<file path="src/rtl/mem_req_ctrl.sv">
// mem_req_ctrl: turns a valid/ready request stream into single-cycle strobes for the data
// memory, and queues the one-cycle-latency read data in an in-order response FIFO.

module mem_req_ctrl_chk #(
    parameter int RSP_DEPTH = 4,
    parameter int CW        = 3
) (
    input  logic          clk,
    input  logic          rst,
    input  logic          mem_wr_en,
    input  logic          mem_rd_en,
    input  logic          push,
    input  logic          pop,
    input  logic [CW-1:0] count
);
    localparam logic [CW-1:0] FULL = CW'(RSP_DEPTH);

    a_one_strobe:   assert property (@(posedge clk) disable iff (rst) !(mem_wr_en && mem_rd_en));
    a_no_overflow:  assert property (@(posedge clk) disable iff (rst) !(push && !pop && (count == FULL)));
    a_no_underflow: assert property (@(posedge clk) disable iff (rst) !(pop && (count == {CW{1'b0}})));
    a_count_range:  assert property (@(posedge clk) disable iff (rst) (count <= FULL));
endmodule

module mem_req_ctrl #(
    parameter int DM_AW     = 10,
    parameter int DM_DW     = 32,
    parameter int RAM_DEPTH = 32'd1 << DM_AW,
    parameter int RSP_DEPTH = 4
) (
    input  logic             clk,
    input  logic             rst,
    input  logic             req_vld,
    output logic             req_rdy,
    input  logic             req_wr,
    input  logic [DM_AW-1:0] req_addr,
    input  logic [DM_DW-1:0] req_wdata,
    output logic             rsp_vld,
    input  logic             rsp_rdy,
    output logic [DM_DW-1:0] rsp_data,
    output logic             rsp_err,
    output logic [DM_AW-1:0] mem_addr,
    output logic [DM_DW-1:0] mem_wdata,
    output logic             mem_wr_en,
    output logic             mem_rd_en,
    input  logic [DM_DW-1:0] mem_rdata,
    input  logic             mem_rdata_vld,
    output logic             proto_err
);
    localparam int PW = $clog2(RSP_DEPTH);
    localparam int CW = PW + 1;
    localparam int EW = DM_DW + 1;
    localparam logic [DM_AW:0] RAM_LIMIT  = (DM_AW + 1)'(RAM_DEPTH);
    localparam logic [CW:0]    SLOT_LIMIT = (CW + 1)'(RSP_DEPTH);

    function automatic logic addr_in_range(input logic [DM_AW-1:0] addr);
        return ({1'b0, addr} < RAM_LIMIT);
    endfunction

    // FIFO entry layout is {data, err}; error entries always carry zero data.
    function automatic logic [EW-1:0] rsp_entry(input logic [DM_DW-1:0] data, input logic err);
        return err ? {{DM_DW{1'b0}}, 1'b1} : {data, 1'b0};
    endfunction

    logic              accept_s;
    logic              in_range_s;
    logic              push_s;
    logic              pop_s;
    logic              rd_expected_s;
    logic [CW:0]       occupancy_s;
    logic [EW-1:0]     head_s;

    logic              s1_vld_r;
    logic              s1_err_r;
    logic              s2_vld_r;
    logic              s2_err_r;
    logic [PW-1:0]     wr_ptr_r;
    logic [PW-1:0]     rd_ptr_r;
    logic [CW-1:0]     count_r;
    logic [EW-1:0]     rsp_buf_r [RSP_DEPTH];

    // Handshake, flow control and response-head decode.
    always_comb begin
        occupancy_s   = {1'b0, count_r} + {{CW{1'b0}}, s1_vld_r} + {{CW{1'b0}}, s2_vld_r};
        req_rdy       = !rst && (occupancy_s < SLOT_LIMIT);
        accept_s      = req_vld && req_rdy;
        in_range_s    = addr_in_range(req_addr);
        push_s        = s2_vld_r;
        rd_expected_s = s2_vld_r && !s2_err_r;
        head_s        = rsp_buf_r[rd_ptr_r];
        rsp_vld       = (count_r != {CW{1'b0}});
        pop_s         = rsp_vld && rsp_rdy;
        if (rsp_vld) begin
            rsp_data = head_s[EW-1:1];
            rsp_err  = head_s[0];
        end else begin
            rsp_data = {DM_DW{1'b0}};
            rsp_err  = 1'b0;
        end
    end

    // Memory strobes: out-of-range accesses never reach the memory.
    always_ff @(posedge clk) begin
        if (rst) begin
            mem_addr  <= {DM_AW{1'b0}};
            mem_wdata <= {DM_DW{1'b0}};
            mem_wr_en <= 1'b0;
            mem_rd_en <= 1'b0;
        end else begin
            mem_wr_en <= 1'b0;
            mem_rd_en <= 1'b0;
            if (accept_s && in_range_s) begin
                mem_addr <= req_addr;
                if (req_wr) begin
                    mem_wr_en <= 1'b1;
                    mem_wdata <= req_wdata;
                end else begin
                    mem_rd_en <= 1'b1;
                end
            end
        end
    end

    // Two-stage read tag pipe, lined up with the memory's read data.
    always_ff @(posedge clk) begin
        if (rst) begin
            s1_vld_r <= 1'b0;
            s1_err_r <= 1'b0;
            s2_vld_r <= 1'b0;
            s2_err_r <= 1'b0;
        end else begin
            s1_vld_r <= accept_s && !req_wr;
            s1_err_r <= accept_s && !req_wr && !in_range_s;
            s2_vld_r <= s1_vld_r;
            s2_err_r <= s1_err_r;
        end
    end

    // Response storage; stale slots are harmless because the pointers govern visibility.
    always_ff @(posedge clk) begin
        if (push_s) begin
            rsp_buf_r[wr_ptr_r] <= rsp_entry(mem_rdata, s2_err_r);
        end
    end

    // Response FIFO pointers and occupancy count.
    always_ff @(posedge clk) begin
        if (rst) begin
            wr_ptr_r <= {PW{1'b0}};
            rd_ptr_r <= {PW{1'b0}};
            count_r  <= {CW{1'b0}};
        end else begin
            if (push_s) begin
                wr_ptr_r <= wr_ptr_r + PW'(1);
            end
            if (pop_s) begin
                rd_ptr_r <= rd_ptr_r + PW'(1);
            end
            case ({push_s, pop_s})
                2'b10:   count_r <= count_r + CW'(1);
                2'b01:   count_r <= count_r - CW'(1);
                default: count_r <= count_r;
            endcase
        end
    end

    // Sticky protocol error: read-data valid must match the tag pipe exactly.
    always_ff @(posedge clk) begin
        if (rst) begin
            proto_err <= 1'b0;
        end else if (mem_rdata_vld != rd_expected_s) begin
            proto_err <= 1'b1;
        end
    end

    mem_req_ctrl_chk #(
        .RSP_DEPTH (RSP_DEPTH),
        .CW        (CW)
    ) u_chk (
        .clk       (clk),
        .rst       (rst),
        .mem_wr_en (mem_wr_en),
        .mem_rd_en (mem_rd_en),
        .push      (push_s),
        .pop       (pop_s),
        .count     (count_r)
    );
endmodule

</file>
<file path="config.mk">
export PLATFORM = asap7
export DESIGN_NAME = mem_req_ctrl
export DESIGN_NICKNAME = d
export VERILOG_FILES = /design/src/rtl/mem_req_ctrl.sv
export SDC_FILE = /design/constraint.sdc
export NUM_CORES = 1
export LEC_CHECK = 0
export BUFFER_PORTS_ARGS = -buffer_cell BUFx2_ASAP7_75t_R
export CAP_MARGIN = 20
export CELL_PAD_IN_SITES_DETAIL_PLACEMENT = 1
export CELL_PAD_IN_SITES_GLOBAL_PLACEMENT = 1
export CORE_MARGIN = 1
export CORE_UTILIZATION = 48
export CORNER = BC
export CTS_CLUSTER_SIZE = 10
export DETAILED_ROUTE_END_ITERATION = 12
export PLACE_DENSITY_LB_ADDON = 0.15
export SETUP_SLACK_MARGIN = 20.0
export SYNTH_ARGS = -nofsm -noshare
export SYNTH_HDL_FRONTEND = slang
export SYNTH_HIERARCHICAL = 1
export SYNTH_MINIMUM_KEEP_SIZE = 0
export SYNTH_SLANG_ARGS = --single-unit
</file>
<file path="constraint.sdc">
# times in ps, capacitances in fF
create_clock -name clk -period 414 [get_ports clk]
set_input_delay 82.8 -clock clk [delete_from_list [all_inputs] [get_ports clk]]
set_output_delay 82.8 -clock clk [all_outputs]
set_load 5 [all_outputs]
</file>
<file path="asap7_excerpts/config.mk">
# Some lines of asap7/config.mk
# A value set with ?= is a default, which the design's own settings replace.
export DONT_USE_CELLS          = *x1p*_ASAP7* *xp*_ASAP7*
export DONT_USE_CELLS          += SDF* ICG*
export PLACE_DENSITY ?= 0.60
export MIN_ROUTING_LAYER       ?= M2
export MIN_CLK_ROUTING_LAYER   ?= M4
export MAX_ROUTING_LAYER       ?= M7
</file>
<file path="asap7_excerpts/tech.lef">
# Some lines of asap7/lef/asap7_tech_1x_201209.lef
LAYER M2
  TYPE ROUTING ;
  DIRECTION HORIZONTAL ;
  WIDTH 0.018 ;
  PITCH 0.045 0.036 ;
END M2
LAYER M3
  TYPE ROUTING ;
  DIRECTION VERTICAL ;
  PITCH 0.036 ;
  WIDTH 0.018 ;
END M3
LAYER M4
  TYPE ROUTING ;
  DIRECTION HORIZONTAL ;
  PITCH 0.048 ;
  WIDTH 0.024 ;
END M4
LAYER M5
  TYPE ROUTING ;
  DIRECTION VERTICAL ;
  PITCH 0.048 ;
  WIDTH 0.024 ;
END M5
LAYER M6
  TYPE ROUTING ;
  DIRECTION HORIZONTAL ;
  PITCH 0.064 ;
  WIDTH 0.032 ;
END M6
LAYER M7
  TYPE ROUTING ;
  DIRECTION VERTICAL ;
  PITCH 0.064 ;
  WIDTH 0.032 ;
  TYPE ROUTING ;
  DIRECTION VERTICAL ;
END M7
# Some lines of asap7/lef/asap7sc7p5t_28_R_1x_220121a.lef
SITE asap7sc7p5t
  CLASS CORE ;
  SIZE 0.054 BY 0.270 ;
END asap7sc7p5t
</file>
<file path="asap7_excerpts/setRC.tcl">
# Some lines of asap7/setRC.tcl
# Resistance in kohm and capacitance in fF, per um of wire. Final timing uses extracted values instead.
set_layer_rc -layer M2 -resistance 4.62311E-02 -capacitance 1.84542E-01
set_layer_rc -layer M3 -resistance 3.63251E-02 -capacitance 1.53955E-01
set_layer_rc -layer M4 -resistance 2.03083E-02 -capacitance 1.89434E-01
set_layer_rc -layer M5 -resistance 1.93005E-02 -capacitance 1.71593E-01
set_layer_rc -layer M6 -resistance 1.18619E-02 -capacitance 1.76146E-01
set_layer_rc -layer M7 -resistance 1.25311E-02 -capacitance 1.47030E-01
set_wire_rc -signal -resistance 3.23151E-02 -capacitance 1.73323E-01
set_wire_rc -clock -resistance 5.13971E-02 -capacitance 1.44549E-01
</file>
<file path="asap7_excerpts/cells.lib">
/* An excerpt, not the whole library; the values are those that the flow read. Cells: for some kinds
   of gate, the type with the most total area after synthesis of the first run. Some cells of the
   worst setup path after layout of the first run are included. Delay tables are given for some arcs
   of that path, cut to the rows and columns near its slews and loads. Units and nominal conditions,
   the same in each file, are given once. Other cells, attributes and tables are omitted. */
/* asap7/lib/NLDM/asap7sc7p5t_AO_RVT_FF_nldm_211120.lib.gz */
library (asap7sc7p5t_AO_RVT_FF_nldm_211120) {
  delay_model : table_lookup;
  capacitive_load_unit (1,ff);
  leakage_power_unit : "1pW";
  time_unit : "1ps";
  voltage_unit : "1V";
  nom_temperature : 0;
  nom_voltage : 0.77;
  operating_conditions (PVT_0P77V_0C) {
    process : 1;
    temperature : 0;
    voltage : 0.77;
  }
  cell (AO21x1_ASAP7_75t_R) {
    area : 0.08748;
    leakage_power () {
      value : 82.0151;
    }
    pin (Y) {
      direction : output;
      function : "(A1 * A2) + (B)";
    }
    pin (A1) {
      direction : input;
      capacitance : 0.620008;
    }
    pin (A2) {
      direction : input;
      capacitance : 0.634173;
    }
    pin (B) {
      direction : input;
      capacitance : 0.634463;
    }
  }
}
/* asap7/lib/NLDM/asap7sc7p5t_INVBUF_RVT_FF_nldm_220122.lib.gz */
library (asap7sc7p5t_INVBUF_RVT_FF_nldm_211120) {
  lu_table_template (delay_template_7x7_x1) {
    variable_1 : input_net_transition;
    variable_2 : total_output_net_capacitance;
  }
  cell (BUFx2_ASAP7_75t_R) {
    area : 0.0729;
    pin (Y) {
      direction : output;
      function : "A";
      timing () {
        related_pin : "A";
        timing_sense : positive_unate;
        timing_type : combinational;
        cell_fall (delay_template_7x7_x1) {
          index_1 ("5, 10, 20");
          index_2 ("1.44, 2.88, 5.76");
          values ( \
            "13.3951, 15.6055, 19.421", \
            "15.033, 17.2451, 21.0313", \
            "18.1586, 20.3794, 24.1683" \
          );
        }
      }
    }
    pin (A) {
      direction : input;
      capacitance : 0.577042;
    }
  }
  cell (BUFx6f_ASAP7_75t_R) {
    area : 0.1458;
    pin (Y) {
      direction : output;
      function : "A";
      timing () {
        related_pin : "A";
        timing_sense : positive_unate;
        timing_type : combinational;
        cell_fall (delay_template_7x7_x1) {
          index_1 ("40, 80, 160");
          index_2 ("46.08, 92.16");
          values ( \
            "39.6808, 57.9089", \
            "46.4456, 64.7215", \
            "55.8543, 74.0139" \
          );
        }
      }
    }
    pin (A) {
      direction : input;
      capacitance : 1.33316;
    }
  }
}
/* asap7/lib/NLDM/asap7sc7p5t_OA_RVT_FF_nldm_211120.lib.gz */
library (asap7sc7p5t_OA_RVT_FF_nldm_211120) {
  lu_table_template (delay_template_7x7_x1) {
    variable_1 : input_net_transition;
    variable_2 : total_output_net_capacitance;
  }
  cell (OA211x2_ASAP7_75t_R) {
    area : 0.11664;
    leakage_power () {
      value : 109.87;
    }
    pin (Y) {
      direction : output;
      function : "(A1 * B * C) + (A2 * B * C)";
      timing () {
        related_pin : "A2";
        timing_sense : positive_unate;
        timing_type : combinational;
        cell_fall (delay_template_7x7_x1) {
          index_1 ("80, 160");
          index_2 ("1.44, 2.88");
          values ( \
            "40.6716, 43.6046", \
            "52.8442, 56.0481" \
          );
        }
      }
    }
    pin (A1) {
      direction : input;
      capacitance : 0.541166;
    }
    pin (A2) {
      direction : input;
      capacitance : 0.570419;
    }
    pin (B) {
      direction : input;
      capacitance : 0.437017;
    }
    pin (C) {
      direction : input;
      capacitance : 0.447261;
    }
  }
  cell (OA21x2_ASAP7_75t_R) {
    area : 0.10206;
    pin (Y) {
      direction : output;
      function : "(A1 * B) + (A2 * B)";
      timing () {
        related_pin : "A1";
        timing_sense : positive_unate;
        timing_type : combinational;
        cell_fall (delay_template_7x7_x1) {
          index_1 ("10, 20");
          index_2 ("1.44, 2.88");
          values ( \
            "18.0556, 20.5361", \
            "20.2547, 22.7275" \
          );
        }
      }
    }
    pin (A1) {
      direction : input;
      capacitance : 0.618357;
    }
    pin (A2) {
      direction : input;
      capacitance : 0.64849;
    }
    pin (B) {
      direction : input;
      capacitance : 0.636321;
    }
  }
}
/* asap7/lib/NLDM/asap7sc7p5t_SEQ_RVT_FF_nldm_220123.lib */
library (asap7sc7p5t_SEQ_RVT_FF_nldm_220123) {
  lu_table_template (delay_template_7x7) {
    variable_1 : input_net_transition;
    variable_2 : total_output_net_capacitance;
  }
  cell (DFFHQNx1_ASAP7_75t_R) {
    area : 0.2916;
    leakage_power () {
      value : 150.698;
    }
    pin (QN) {
      direction : output;
      function : "IQN";
    }
    pin (CLK) {
      direction : input;
      capacitance : 0.52201;
    }
    pin (D) {
      direction : input;
      capacitance : 0.62135;
    }
    ff (IQN,IQNN) {
      clocked_on : "CLK";
      next_state : "!D";
    }
  }
  cell (DFFHQNx3_ASAP7_75t_R) {
    area : 0.32076;
    pin (QN) {
      direction : output;
      function : "IQN";
      timing () {
        related_pin : "CLK";
        timing_sense : non_unate;
        timing_type : rising_edge;
        cell_fall (delay_template_7x7) {
          index_1 ("10, 20, 40");
          index_2 ("11.52, 23.04");
          values ( \
            "64.429, 77.0307", \
            "67.1793, 79.7628", \
            "71.1176, 83.7123" \
          );
        }
      }
    }
    pin (CLK) {
      direction : input;
      capacitance : 0.522174;
    }
    pin (D) {
      direction : input;
      capacitance : 0.621641;
    }
    ff (IQN,IQNN) {
      clocked_on : "CLK";
      next_state : "!D";
    }
  }
}
</file>
# --- Word-level counts from Yosys, hierarchy flattened ---
# Memories as Yosys holds them, arrays and structs flattened. A register that Yosys moved wholly into a read port is not among the register bits.
# Cells that the tools add are included.
totals:
  input_bits: 80
  regBits: 54
  memories: 1
  wordCells: 41
  output_inout_bits: 80
  mem_bits_rw: 128
op_classes:
  n_lt_le_gt_ge: 1
  n_reduce_logical: 10
  muxes: 9
  n_eq_ne: 3
  bitwise: 1
  n_addsub: 6
mem_list:
  columns: ["memory", "words", "width", "rd", "rd_clocked_by_memory_dff", "wr", "line", "rtl"]
  rows:
  - ["rsp_buf_r", 4, 32, 1, 1, 1, "79", "logic [EW-1:0] rsp_buf_r [RSP_DEPTH];"]
ops:
  columns: ["operator", "count"]
  rows:
  - ["2-to-1 mux 32 bit", 1]
  - ["case mux 3 bit (2 select lines)", 1]
  - ["2-to-1 mux 1 bit", 5]
  - ["adder 2 x 1 -> 2 bit (second input constant)", 2]
  - ["adder 3 x 1 -> 4 bit", 1]
  - ["adder 4 x 1 -> 4 bit", 1]
  - ["logical AND 1 bit", 4]
  - ["< comparator 4 x 3 -> 1 bit (second input constant)", 1]
  - ["2-to-1 mux 2 bit", 2]
  - ["adder 3 x 1 -> 3 bit (second input constant)", 1]
  - ["nonzero test 3 bit", 1]
  - ["subtractor 3 x 1 -> 3 bit (second input constant)", 1]
  - ["== test 2 x 1 -> 1 bit (second input constant)", 1]
  - ["== test 2 bit (second input constant)", 1]
  - ["logical NOT 1 bit", 2]
  - ["AND reduction 2 bit", 1]
  - ["nonzero test 2 bit", 1]
  - ["OR reduction 2 bit", 1]
  - ["!= test 1 bit", 1]
  - ["inverter 1 bit", 1]

# --- Depth between registers and ports, before layout ---
# Gate-level depths: netlist of the first run.
logic_depth:
  ltp_word: 7
  mapped_depth: 7
  ltp_nobuf: 4

# --- Least setup slack after synthesis of the first run ---
# OpenSTA, ideal clock, no wires.
synth_timing:
  kind: "input-to-output"
  from: "in rst"
  to: "out req_rdy"
  t_arrival_ps: 156.0
  n_path_buf: 1
  required_ps: 331.2
  path_slack_ps: 175.2
  stages: 3
  path_cell_list: "INVx1 -> BUFx2 -> AND4x1"
synth_via:
  elab_chain_cells: 2
synth_rtl:
  columns: ["element", "line", "rtl"]
  rows:
  - ["from (decl)", "31", "input logic rst,"]
  - ["logical NOT 1 bit", "84", "req_rdy = !rst && (occupancy_s < SLOT_LIMIT);"]
  - ["logical AND 1 bit", "84", null]
  - ["to (decl)", "33", "output logic req_rdy,"]
# Every way passes these cells.

# --- The excerpt's cells in the synthesized netlist of the first run ---
synth_cell_usage:
  columns: ["lib_cell", "count", "area_um2"]
  rows:
  - ["DFFHQNx1", 184, 53.654]
  - ["AO21x1", 160, 13.997]
  - ["OA211x2", 106, 12.364]
  - ["BUFx2", 58, 4.228]
  - ["OA21x2", 35, 3.572]
  - ["BUFx6f", 6, 0.875]
  - ["types not in the excerpt (22)", 377, 29.058]
  - ["total", 926, 117.748]

# --- Cell delays on the worst setup path of the routed design of the first run ---
# With extracted wires. A load is pins plus wire; the timer also models wire resistance, so a delay can differ from the table's value at that load.
layout_launch:
  kind: "reg-to-output"
  launch_clock_arrival_ps: 61.8
layout_arcs:
  columns: ["lib_cell", "arc", "edges", "wire_delay_in_ps", "in_slew_ps", "fanout", "output_load_fF", "cell_delay_ps", "out_arrival_ps"]
  rows:
  - ["DFFHQNx3", "CLK -> QN", "rise -> fall", 0.0, 12.4, 17, 18.06, 70.6, 132.3]
  - ["BUFx6f", "A -> Y", "fall -> fall", 1.5, 53.1, 59, 55.81, 37.1, 170.9]
  - ["OA211x2", "A2 -> Y", "fall -> fall", 22.8, 88.7, 1, 0.65, 40.4, 234.0]
  - ["OA21x2", "A1 -> Y", "fall -> fall", 0.0, 12.6, 1, 0.84, 17.6, 251.7]
  - ["BUFx2", "A -> Y", "fall -> fall", 0.1, 7.2, 1, 5.21, 19.1, 270.8]
layout_capture:
  t_arrival_ps: 271.4
  required_ps: 331.2
  path_slack_ps: 59.8

==> results of run 1 <==
## cell usage in the layout, fill, tap and decap left out, drive strengths merged, types with 5 or more instances in the layout
| cell type | netlist | routed |
|---|---|---|
| OA21 | 35 | 35 |
| AND3 | 7 | 7 |
| INV | 120 | 128 |
| AO21 | 160 | 160 |
| NAND2 | 77 | 77 |
| DFFHQN | 184 | 184 |
| OA211 | 106 | 106 |
| NOR2 | 132 | 132 |
| BUF | 75 | 188 |
| AND2 | 5 | 5 |
## cell type report
cell class                 instances  area, um2
clock buffer                      21       4.39
clock inverter                     8      0.744
fill                            1748        107
inverter                         120       5.25
multi-input combinational        546       52.7
sequential                       184       53.7
tap                              114       3.32
tie                                1     0.0437
timing repair buffer             167       12.7
## how the worst max path moves through the flow
stage | end | slack [ps] | depth (start not counted)
2_1_floorplan | req_rdy | 175 | 3
3_3_place_gp | mem_wdata[21] | 122 | 4
3_5_place_dp | mem_wdata[25] | 121 | 4
4_1_cts | rsp_data[28] | 65 | 4
5_1_grt | rsp_data[30] | 49 | 4
6_report | rsp_data[27] | 60 | 4
## cell usage after synthesis, drive strengths merged
cell	count
AOI211	1
AND5	1
OR5	1
OR3	4
AO21	160
AND3	7
OR4	1
AND4	3
XNOR2	4
OA21	35
NOR3	1
AO211	1
OAI21	3
INV	120
NAND3	1
OA211	106
XOR2	2
TIELO	1
AND2	5
BUF	75
NOR2	132
NAND2	77
AOI21	1
DFFHQN	184
## stage by stage
step	setup slack, ps	cell area, um2	total power (uW)	hold WS [ps]	std cells
finish	59.8	133	1630	28.9	1161
global route	49.3	133	1670	26.3	1161
CTS	64.7	133	1640	27.2	1161
detailed placement	121	128	1090	46.8	1132
global placement	122	128	1080	46.8	1132
floorplan	175	118	1040	47.3	926
## routing by layer
metal  GRT usage (%)  vias up  wire, um  share of wire, %
M7                 0        -         0                 0
M6                 0        0         0                 0
M5              3.47        2       127               5.6
M4              4.09      116       197               8.6
M3              17.0      311      1030                45
M2              19.5     4180       921                40
M1                 -     3253         -                 -
## sequential cells by signal, summed over array words and instances, names as in the netlist, named ones only
signal     flops
mem_wdata     32
wr_ptr_r       2
mem_wr_en      1
push_s         1
rd_ptr_r       2
mem_addr      10
mem_rd_en      1
proto_err      1
rsp_buf_r    128
count_r        3
s1_vld_r       1
## logic make-up (layout without fill, tap and decap cells)
kind of cell | count (synthesis) | count (layout) | synth area share (%)
xor+xnor | 6 | 6 | 0.817
compound gates | 307 | 307 | 26.2
flops | 184 | 184 | 45.6
other cells | 1 | 1 | 0.0371
buf+inv | 195 | 316 | 9.68
simple gates | 233 | 233 | 17.7
## power breakdown
| group | switching [uW] | internal, uW | total [uW] |
|---|---|---|---|
| sequential | 43.1 | 755 | 798 |
| combinational | 116 | 149 | 265 |
| clock | 258 | 311 | 569 |
==> impl_metrics.py, run 1 <==
metrics = {
    "run_status": {
        "run_status": "completed",
    },
    "sta": {
        "fin_setup_tns_ps": 0,
        "timing.final.crit_share_pct": 85.6,
        "hold_viol_final": 0,
        "finalSetupViolations": 0,
        "rsz0062_at_grt": "false",
        "timing.final.crit_period_ps": 354,
        "max_freq_mhz": 2820,
        "final_max_slew_viol_count": 0,
        "relSlewSlack_pct": 52.9,
        "fin_skew_ps": 4.19,
        "tightestPinTransition_ps": 151,
    },
    "logic_synthesis": {
        "ys_ff_latch": 184,
        "syn_area_um2": 118,
        "synth_top_area_share_pct": 45.6,
        "postSynthCellCount": 926,
        "yosys_warnings": 32,
        "synth_nets": 1006,
        "ys_types": 28,
        "netlist_top_cells_area": "DFFHQNx1, AO21x1, OA211x2",
        "ys_seq_area_share_pct": 45.6,
        "synth.avg_cell_area_um2": 0.127,
        "synth.largest_area_cell": "DFFHQNx1",
    },
    "clock_tree": {
        "cts_hold_buffers": 0,
        "cts_made_buffers": 17,
        "cts_buffer_depth": 2,
        "cts_tree": "done",
        "clock_tree.root_cell": "BUFx4",
        "cts_htree_levels": 4,
        "ctsResizeCount": 0,
        "cts_setup_buffers": 0,
        "cts_num_sinks": 184,
        "clkTransAtPathRegs_ps": 14,
        "clk_latency_ps": 63,
    },
    "global_routing": {
        "grt_pass1_vias": 7662,
        "grt_pass1_wl_mm": 3.60,
        "grt_use_total_pct": 8.94,
        "grt_overflow": 0,
        "grt_start_max_net_pins": 60,
    },
    "place": {
        "globalplace.congestion": 0.535,
        "dp_hpwl_mm": 1.49,
        "io_buffer_count": 158,
    },
    "floorplanning": {
        "design.core.area_um2": 240,
        "die_h_um": 17.7,
        "dieArea_um2": 312,
        "rows": 57,
        "io_pins": 160,
        "die-width_um": 17.7,
        "initial_utilization_pct": 49.0,
    },
    "detailed_routing": {
        "post-route-drc-count": 0,
        "firstDrtPassIters": 3,
        "drtIter0Drc": 156,
        "vias": 7862,
        "avgViaCountPerCell": 6.77,
        "wl_per_cell_um": 1.96,
        "ant_nets": 0,
        "routed_wl_mm": 2.28,
    },
    "setup_path": {
        "critPathArrivalTime_ps": 271,
        "worst_path_max_delay_cell": "DFFHQNx3",
        "cp-end-kind": "output port",
        "cp_max_fo": 59,
        "slowest_delay_ps": 71,
        "r2r_cells": 4,
        "crit_path_start_kind": "flip-flop",
        "worstPathRequired_ps": 331,
        "r2r_slack_ps": 122,
        "crit-reg2reg-launch": "push_s",
        "critical_path.cell_chain": "BUFx6f > OA211x2 > OA21x2 > BUFx2",
        "r2r-end": "mem_wdata[18]",
        "critPathTopFamily": "flip-flops",
        "crit_type": "flip-flop to output port",
        "critical_path_buf_inv_count": 2,
    },
    "worst_hold_path": {
        "min_path_cells": 2,
        "hp-class": "input port to flip-flop",
        "min_from": "rst",
        "holdPathEnd": "count_r[1]",
    },
    "final_layout": {
        "areaGrowthSynthToFinish_pct": 12.8,
        "fin_util_pct": 55.3,
        "drive_above_1_share_pct": 34.0,
        "nNetsFinal": 1117,
        "diodes": 0,
    },
    "power": {
        "power_leakage_uw": 0.0858,
        "powerDensity_mw_per_mm2": 12300,
        "irDropWorstVdd_mv": 3.24,
    },
    "job": {
        "drv_cap": 0,
    },
}
(Power assumes the default switching activity.)
==> run 2, diff against run 1 <==
--- a/config.mk
+++ b/config.mk
@@ -9,6 +9,7 @@
 export CAP_MARGIN = 20
 export CELL_PAD_IN_SITES_DETAIL_PLACEMENT = 1
 export CELL_PAD_IN_SITES_GLOBAL_PLACEMENT = 1
+export CORE_ASPECT_RATIO = 2
 export CORE_MARGIN = 1
 export CORE_UTILIZATION = 48
 export CORNER = BC
==> impl_metrics.py, run 2 (synthesized netlist as in run 1, its figures left out) <==
metrics = {
    "power": {
        "irDropWorstVdd_mv": 7.58,
        "powerDensity_mw_per_mm2": 13000,
        "power_leakage_uw": 0.0875,
    },
    "sta": {
        "max_freq_mhz": 2690,
        "fin_setup_tns_ps": 0,
        "rsz0062_at_grt": "false",
        "hold_viol_final": 0,
        "holdWs_ps": 30.4,
        "timing.final.crit_share_pct": 89.9,
        "finalSetupViolations": 0,
        "relSlewSlack_pct": 39.2,
        "final_max_slew_viol_count": 0,
        "timing.final.crit_period_ps": 372,
        "tightestPinTransition_ps": 195,
        "fin_skew_ps": 8.55,
    },
    "place": {
        "io_buffer_count": 158,
        "dp_cells": 1182,
        "dp_hpwl_mm": 1.55,
        "place_area_um2": 129,
        "globalplace.congestion": 0.532,
    },
    "clock_tree": {
        "cts_made_buffers": 17,
        "cts_num_sinks": 184,
        "cts_tree": "done",
        "cts_hold_buffers": 0,
        "clkTransAtPathRegs_ps": 10,
        "cts_setup_buffers": 0,
        "cts_buffer_depth": 2,
        "clock_tree.root_cell": "BUFx8",
        "clk_latency_ps": 62,
        "ctsResizeCount": 0,
        "cts_htree_levels": 4,
    },
    "detailed_routing": {
        "drtIter0Drc": 210,
        "wl_per_cell_um": 1.91,
        "post-route-drc-count": 0,
        "avgViaCountPerCell": 6.41,
        "ant_nets": 0,
        "vias": 7773,
        "routed_wl_mm": 2.32,
        "firstDrtPassIters": 3,
    },
    "floorplanning": {
        "dieArea_um2": 316,
        "die_h_um": 24.1,
        "initial_utilization_pct": 48.9,
        "rows": 81,
        "io_pins": 160,
        "die-width_um": 13.1,
        "design.core.area_um2": 241,
    },
    "setup_path": {
        "worstPathRequired_ps": 331,
        "critPathArrivalTime_ps": 289,
        "crit_type": "flip-flop to output port",
        "r2r_cells": 4,
        "r2r-end": "mem_wdata[23]",
        "r2r_slack_ps": 115,
        "cp_max_fo": 77,
        "endpoint": "rsp_data[23]",
        "cp-end-kind": "output port",
        "crit-reg2reg-launch": "push_s",
        "crit_path_start_kind": "flip-flop",
    },
    "final_layout": {
        "mostFrequentLayoutCell": "DFFHQNx1",
        "top_register": "rsp_buf_r",
        "fin_util_pct": 56.4,
        "layout_common_cells": "DFFHQNx1, BUFx2, AO21x1",
        "drive_above_1_share_pct": 34.2,
        "largest_reg_flops": 128,
        "diodes": 0,
        "postLayoutCellArea_um2": 136,
        "largestRegisters": "rsp_buf_r (128), mem_wdata (32), mem_addr (10)",
        "final-instance-count-excl-fill": 1212,
        "areaGrowthSynthToFinish_pct": 15.4,
        "nNetsFinal": 1119,
    },
    "worst_hold_path": {
        "hp-class": "input port to flip-flop",
    },
    "global_routing": {
        "grt_overflow": 0,
        "grt_use_total_pct": 9.27,
        "grt_pass1_vias": 7996,
        "grt_pass1_wl_mm": 3.77,
        "grt_start_max_net_pins": 78,
    },
    "job": {
        "drv_cap": 0,
    },
    "run_status": {
        "run_status": "completed",
    },
}
run 2: cell count changes in the layout (fill, tap and decap cells not counted):
cell,delta
BUFx10,-16
BUFx16f,+16
BUFx2,+6
BUFx3,+3
BUFx4f,+3
INVx3,-3
INVx6,-3
BUFx24,-1
BUFx4,-1
BUFx6f,-1
BUFx8,+1
INVx5,-1
run 2: power breakdown:
| part | switching [uW] | internal (uW) | leakage [uW] |
|---|---|---|---|
| sequential | 43.2 | 758 | 0.0300 |
| combinational | 118 | 149 | 0.0510 |
| clock | 260 | 444 | 0.00649 |
| total | 421 | 1350 | 0.0875 |
run 2: worst min-delay path by stage:
stage,startpoint,to,slack (ps),depth (start not counted)
floorplan,s1_vld_r,push_s,47,1
global placement,proto_err,proto_err,47,2
detailed placement,proto_err,proto_err,47,2
CTS,rst,count_r[1],29,2
global route,rst,push_s,30,2
finish,rst,count_r[1],30,2
run 2: layout make-up:
type,instances,area [um2]
well taps,162,4.72
flip-flops and latches,184,53.7
multi-input cells,546,52.7
clock inverters,1,0.0729
tie cells,1,0.0437
clock buffers,29,6.68
fillers,1722,105
repair buffers,169,12.8
inverters,120,5.25
run 2: metal layers:
| layer | routed length, um | up-vias | track usage [%] | share of wire, % |
|---|---|---|---|---|
| M7 | 0 | - | 0 | 0 |
| M1 | - | 3258 | - | - |
| M3 | 1160 | 300 | 19.0 | 50 |
| M4 | 242 | 70 | 5.56 | 10 |
| M5 | 67 | 0 | 2.57 | 2.9 |
| M2 | 850 | 4145 | 18.3 | 37 |
| M6 | 0 | 0 | 0 | 0 |
run 2: worst max-delay path, stage by stage (launching register included):
cell and delay [ps]:
DFFHQNx3 54, BUFx6f 25, OA211x2 55, OA21x2 18, BUFx2 19
run 2: stage by stage:
step,worst slack [ps],total power (uW)
after global routing,48.0,1820
after floorplan,175,1040
after detailed placement,91.8,1090
final,41.8,1770
after global placement,92.1,1080
after CTS,58.5,1780
==> run 3, diff against run 2 <==
--- a/config.mk
+++ b/config.mk
@@ -19,6 +19,4 @@
 export SETUP_SLACK_MARGIN = 20.0
 export SYNTH_ARGS = -nofsm -noshare
 export SYNTH_HDL_FRONTEND = slang
-export SYNTH_HIERARCHICAL = 1
-export SYNTH_MINIMUM_KEEP_SIZE = 0
 export SYNTH_SLANG_ARGS = --single-unit
==> impl_metrics.py, run 3 <==
metrics = {
    "run_status": {
        "run_status": "completed",
    },
    "logic_synthesis": {
        "ys_seq_area_share_pct": 45.6,
        "ys_types": 28,
        "yosys_warnings": 1,
        "synth_common_cells": "DFFHQNx1, AO21x1, NOR2x1, INVx1, OA211x2",
        "synth.avg_cell_area_um2": 0.127,
        "synth_nets": 1006,
        "synth_most_common_cell": "DFFHQNx1",
        "synthFlopType": "DFFHQNx1",
        "ys_ff_latch": 184,
        "postSynthCellCount": 926,
        "netlist_top_cells_area": "DFFHQNx1, AO21x1, OA211x2",
        "async_flop_share_pct": 0,
        "synth_top_area_share_pct": 45.6,
        "synth.largest_area_cell": "DFFHQNx1",
        "syn_area_um2": 118,
    },
    "setup_path": {
        "crit-reg2reg-launch": "push_s",
        "r2r_cells": 4,
        "cp_max_fo": 30,
        "worst_path_max_delay_cell": "DFFHQNx3",
        "r2r_slack_ps": 117,
        "worstPathRequired_ps": 331,
        "cp-end-kind": "output port",
        "crit_type": "flip-flop to output port",
        "critPathTopFamily": "flip-flops",
        "r2r-end": "mem_wdata[21]",
        "critical_path.cell_chain": "BUFx3 > OA211x2 > OA21x2 > BUFx2",
        "slowest_delay_ps": 77,
        "crit_path_start_kind": "flip-flop",
        "critical_path_buf_inv_count": 2,
        "critPathArrivalTime_ps": 276,
    },
    "clock_tree": {
        "clk_latency_ps": 60,
        "cts_hold_buffers": 0,
        "cts_num_sinks": 184,
        "cts_made_buffers": 17,
        "cts_buffer_depth": 2,
        "cts_htree_levels": 4,
        "cts_setup_buffers": 0,
        "clock_tree.root_cell": "BUFx8",
        "ctsResizeCount": 0,
        "cts_tree": "done",
        "clkTransAtPathRegs_ps": 10,
    },
    "detailed_routing": {
        "vias": 7828,
        "drtIter0Drc": 193,
        "ant_nets": 0,
        "wl_per_cell_um": 1.93,
        "avgViaCountPerCell": 6.45,
        "post-route-drc-count": 0,
        "firstDrtPassIters": 4,
        "routed_wl_mm": 2.34,
    },
    "final_layout": {
        "drive_above_1_share_pct": 34.3,
        "top_register": "rsp_buf_r",
        "nNetsFinal": 1120,
        "areaGrowthSynthToFinish_pct": 15.8,
        "multi_input_area_um2": 52.7,
        "largest_reg_flops": 128,
        "fillers": 1769,
        "diodes": 0,
        "layout_common_cells": "DFFHQNx1, BUFx2, AO21x1",
        "final-seq-area_um2": 53.7,
        "mostFrequentLayoutCell": "DFFHQNx1",
        "largestRegisters": "rsp_buf_r (128), mem_wdata (32), mem_addr (10)",
    },
    "floorplanning": {
        "design.core.area_um2": 241,
        "rows": 81,
        "dieArea_um2": 316,
        "initial_utilization_pct": 48.9,
        "die-width_um": 13.1,
        "die_h_um": 24.2,
        "io_pins": 160,
    },
    "place": {
        "dp_hpwl_mm": 1.57,
        "io_buffer_count": 158,
        "globalplace.congestion": 0.536,
    },
    "worst_hold_path": {
        "min_path_cells": 2,
        "min_from": "rst",
        "holdPathEnd": "count_r[1]",
        "hp-class": "input port to flip-flop",
    },
    "power": {
        "power_leakage_uw": 0.0881,
        "powerDensity_mw_per_mm2": 13300,
        "p_total_uw": 1810,
        "irDropWorstVdd_mv": 7.52,
    },
    "global_routing": {
        "grt_overflow": 0,
        "grt_pass1_wl_mm": 3.76,
        "grt_pass1_vias": 7977,
        "grt_start_max_net_pins": 51,
        "grt_use_total_pct": 9.23,
    },
    "sta": {
        "hold_viol_final": 0,
        "timing.final.crit_period_ps": 359,
        "fin_skew_ps": 5.87,
        "rsz0062_at_grt": "false",
        "timing.final.crit_share_pct": 86.7,
        "max_freq_mhz": 2790,
        "final_max_slew_viol_count": 0,
        "fin_setup_tns_ps": 0,
        "finalSetupViolations": 0,
        "relSlewSlack_pct": 49.6,
        "tightestPinTransition_ps": 161,
    },
    "job": {
        "drv_cap": 0,
    },
}
[run 3: changes by cell type after synthesis]
cell   change
BUFx2      -2
BUFx3      +2
[run 3: worst max path at each step]
stage	start	endpoint	slack, ps	depth (start not counted)
finish	flip-flop	rsp_data[20]	55	4
global route	flip-flop	rsp_data[20]	49	5
CTS	flip-flop	rsp_data[30]	56	4
detailed placement	push_s	mem_wdata[27]	117	4
global placement	push_s	mem_wdata[21]	119	4
floorplan	rst	req_rdy	175	3
[run 3: layout make-up]
cell class	count	area share, %
Tap cell	162	3.46
Sequential cell	184	39.4
Clock inverter	4	0.235
Timing Repair Buffer	170	9.38
Clock buffer	27	5.06
Tie cell	1	0.0321
Multi-Input combinational cell	546	38.6
Inverter	120	3.85
[run 3: logic make-up (layout without fill, tap and decap cells)]
| kind of cell | after synthesis | count (layout) | synth area share, % |
|---|---|---|---|
| xor gates and xnor gates | 6 | 6 | 0.817 |
| and+or+nand+nor | 233 | 233 | 17.7 |
| DFF | 184 | 184 | 45.6 |
| buffers and inverters | 195 | 321 | 9.71 |
| AOI/OAI and AO/OA | 307 | 307 | 26.2 |
| other | 1 | 1 | 0.0371 |
[run 3: where the power goes]
group / switching [uW] / leakage, uW / internal (uW)
combinational: 117 / 0.0511 / 149
clock: 273 / 0.00699 / 470
sequential: 43.4 / 0.0300 / 758
[run 3: routing by layer]
metal / wire [um] / global-route usage, % / share of wire, % / up-vias
M4: 239 / 4.92 / 10 / 73
M6: 0 / 0 / 0 / 0
M7: 0 / 0 / 0 / -
M5: 76 / 3.14 / 3.2 / 0
M3: 1170 / 19.1 / 50 / 323
M1: - / - / - / 3261
M2: 852 / 18.1 / 36 / 4171
[run 3: per-stage QoR]
| stage | setup slack (ps) | utilization [%] | area [um2] | hold WS (ps) | instances |
|---|---|---|---|---|---|
| finish | 55.1 | 56.6 | 136 | 33.2 | 1214 |
| global route | 49.5 | 56.6 | 136 | 30.5 | 1214 |
| CTS | 56.5 | 56.6 | 136 | 31.6 | 1214 |
| detailed placement | 117 | 53.6 | 129 | 46.5 | 1183 |
| global placement | 119 | 53.6 | 129 | 46.5 | 1183 |
| floorplan | 175 | - | 118 | 47.3 | 926 |
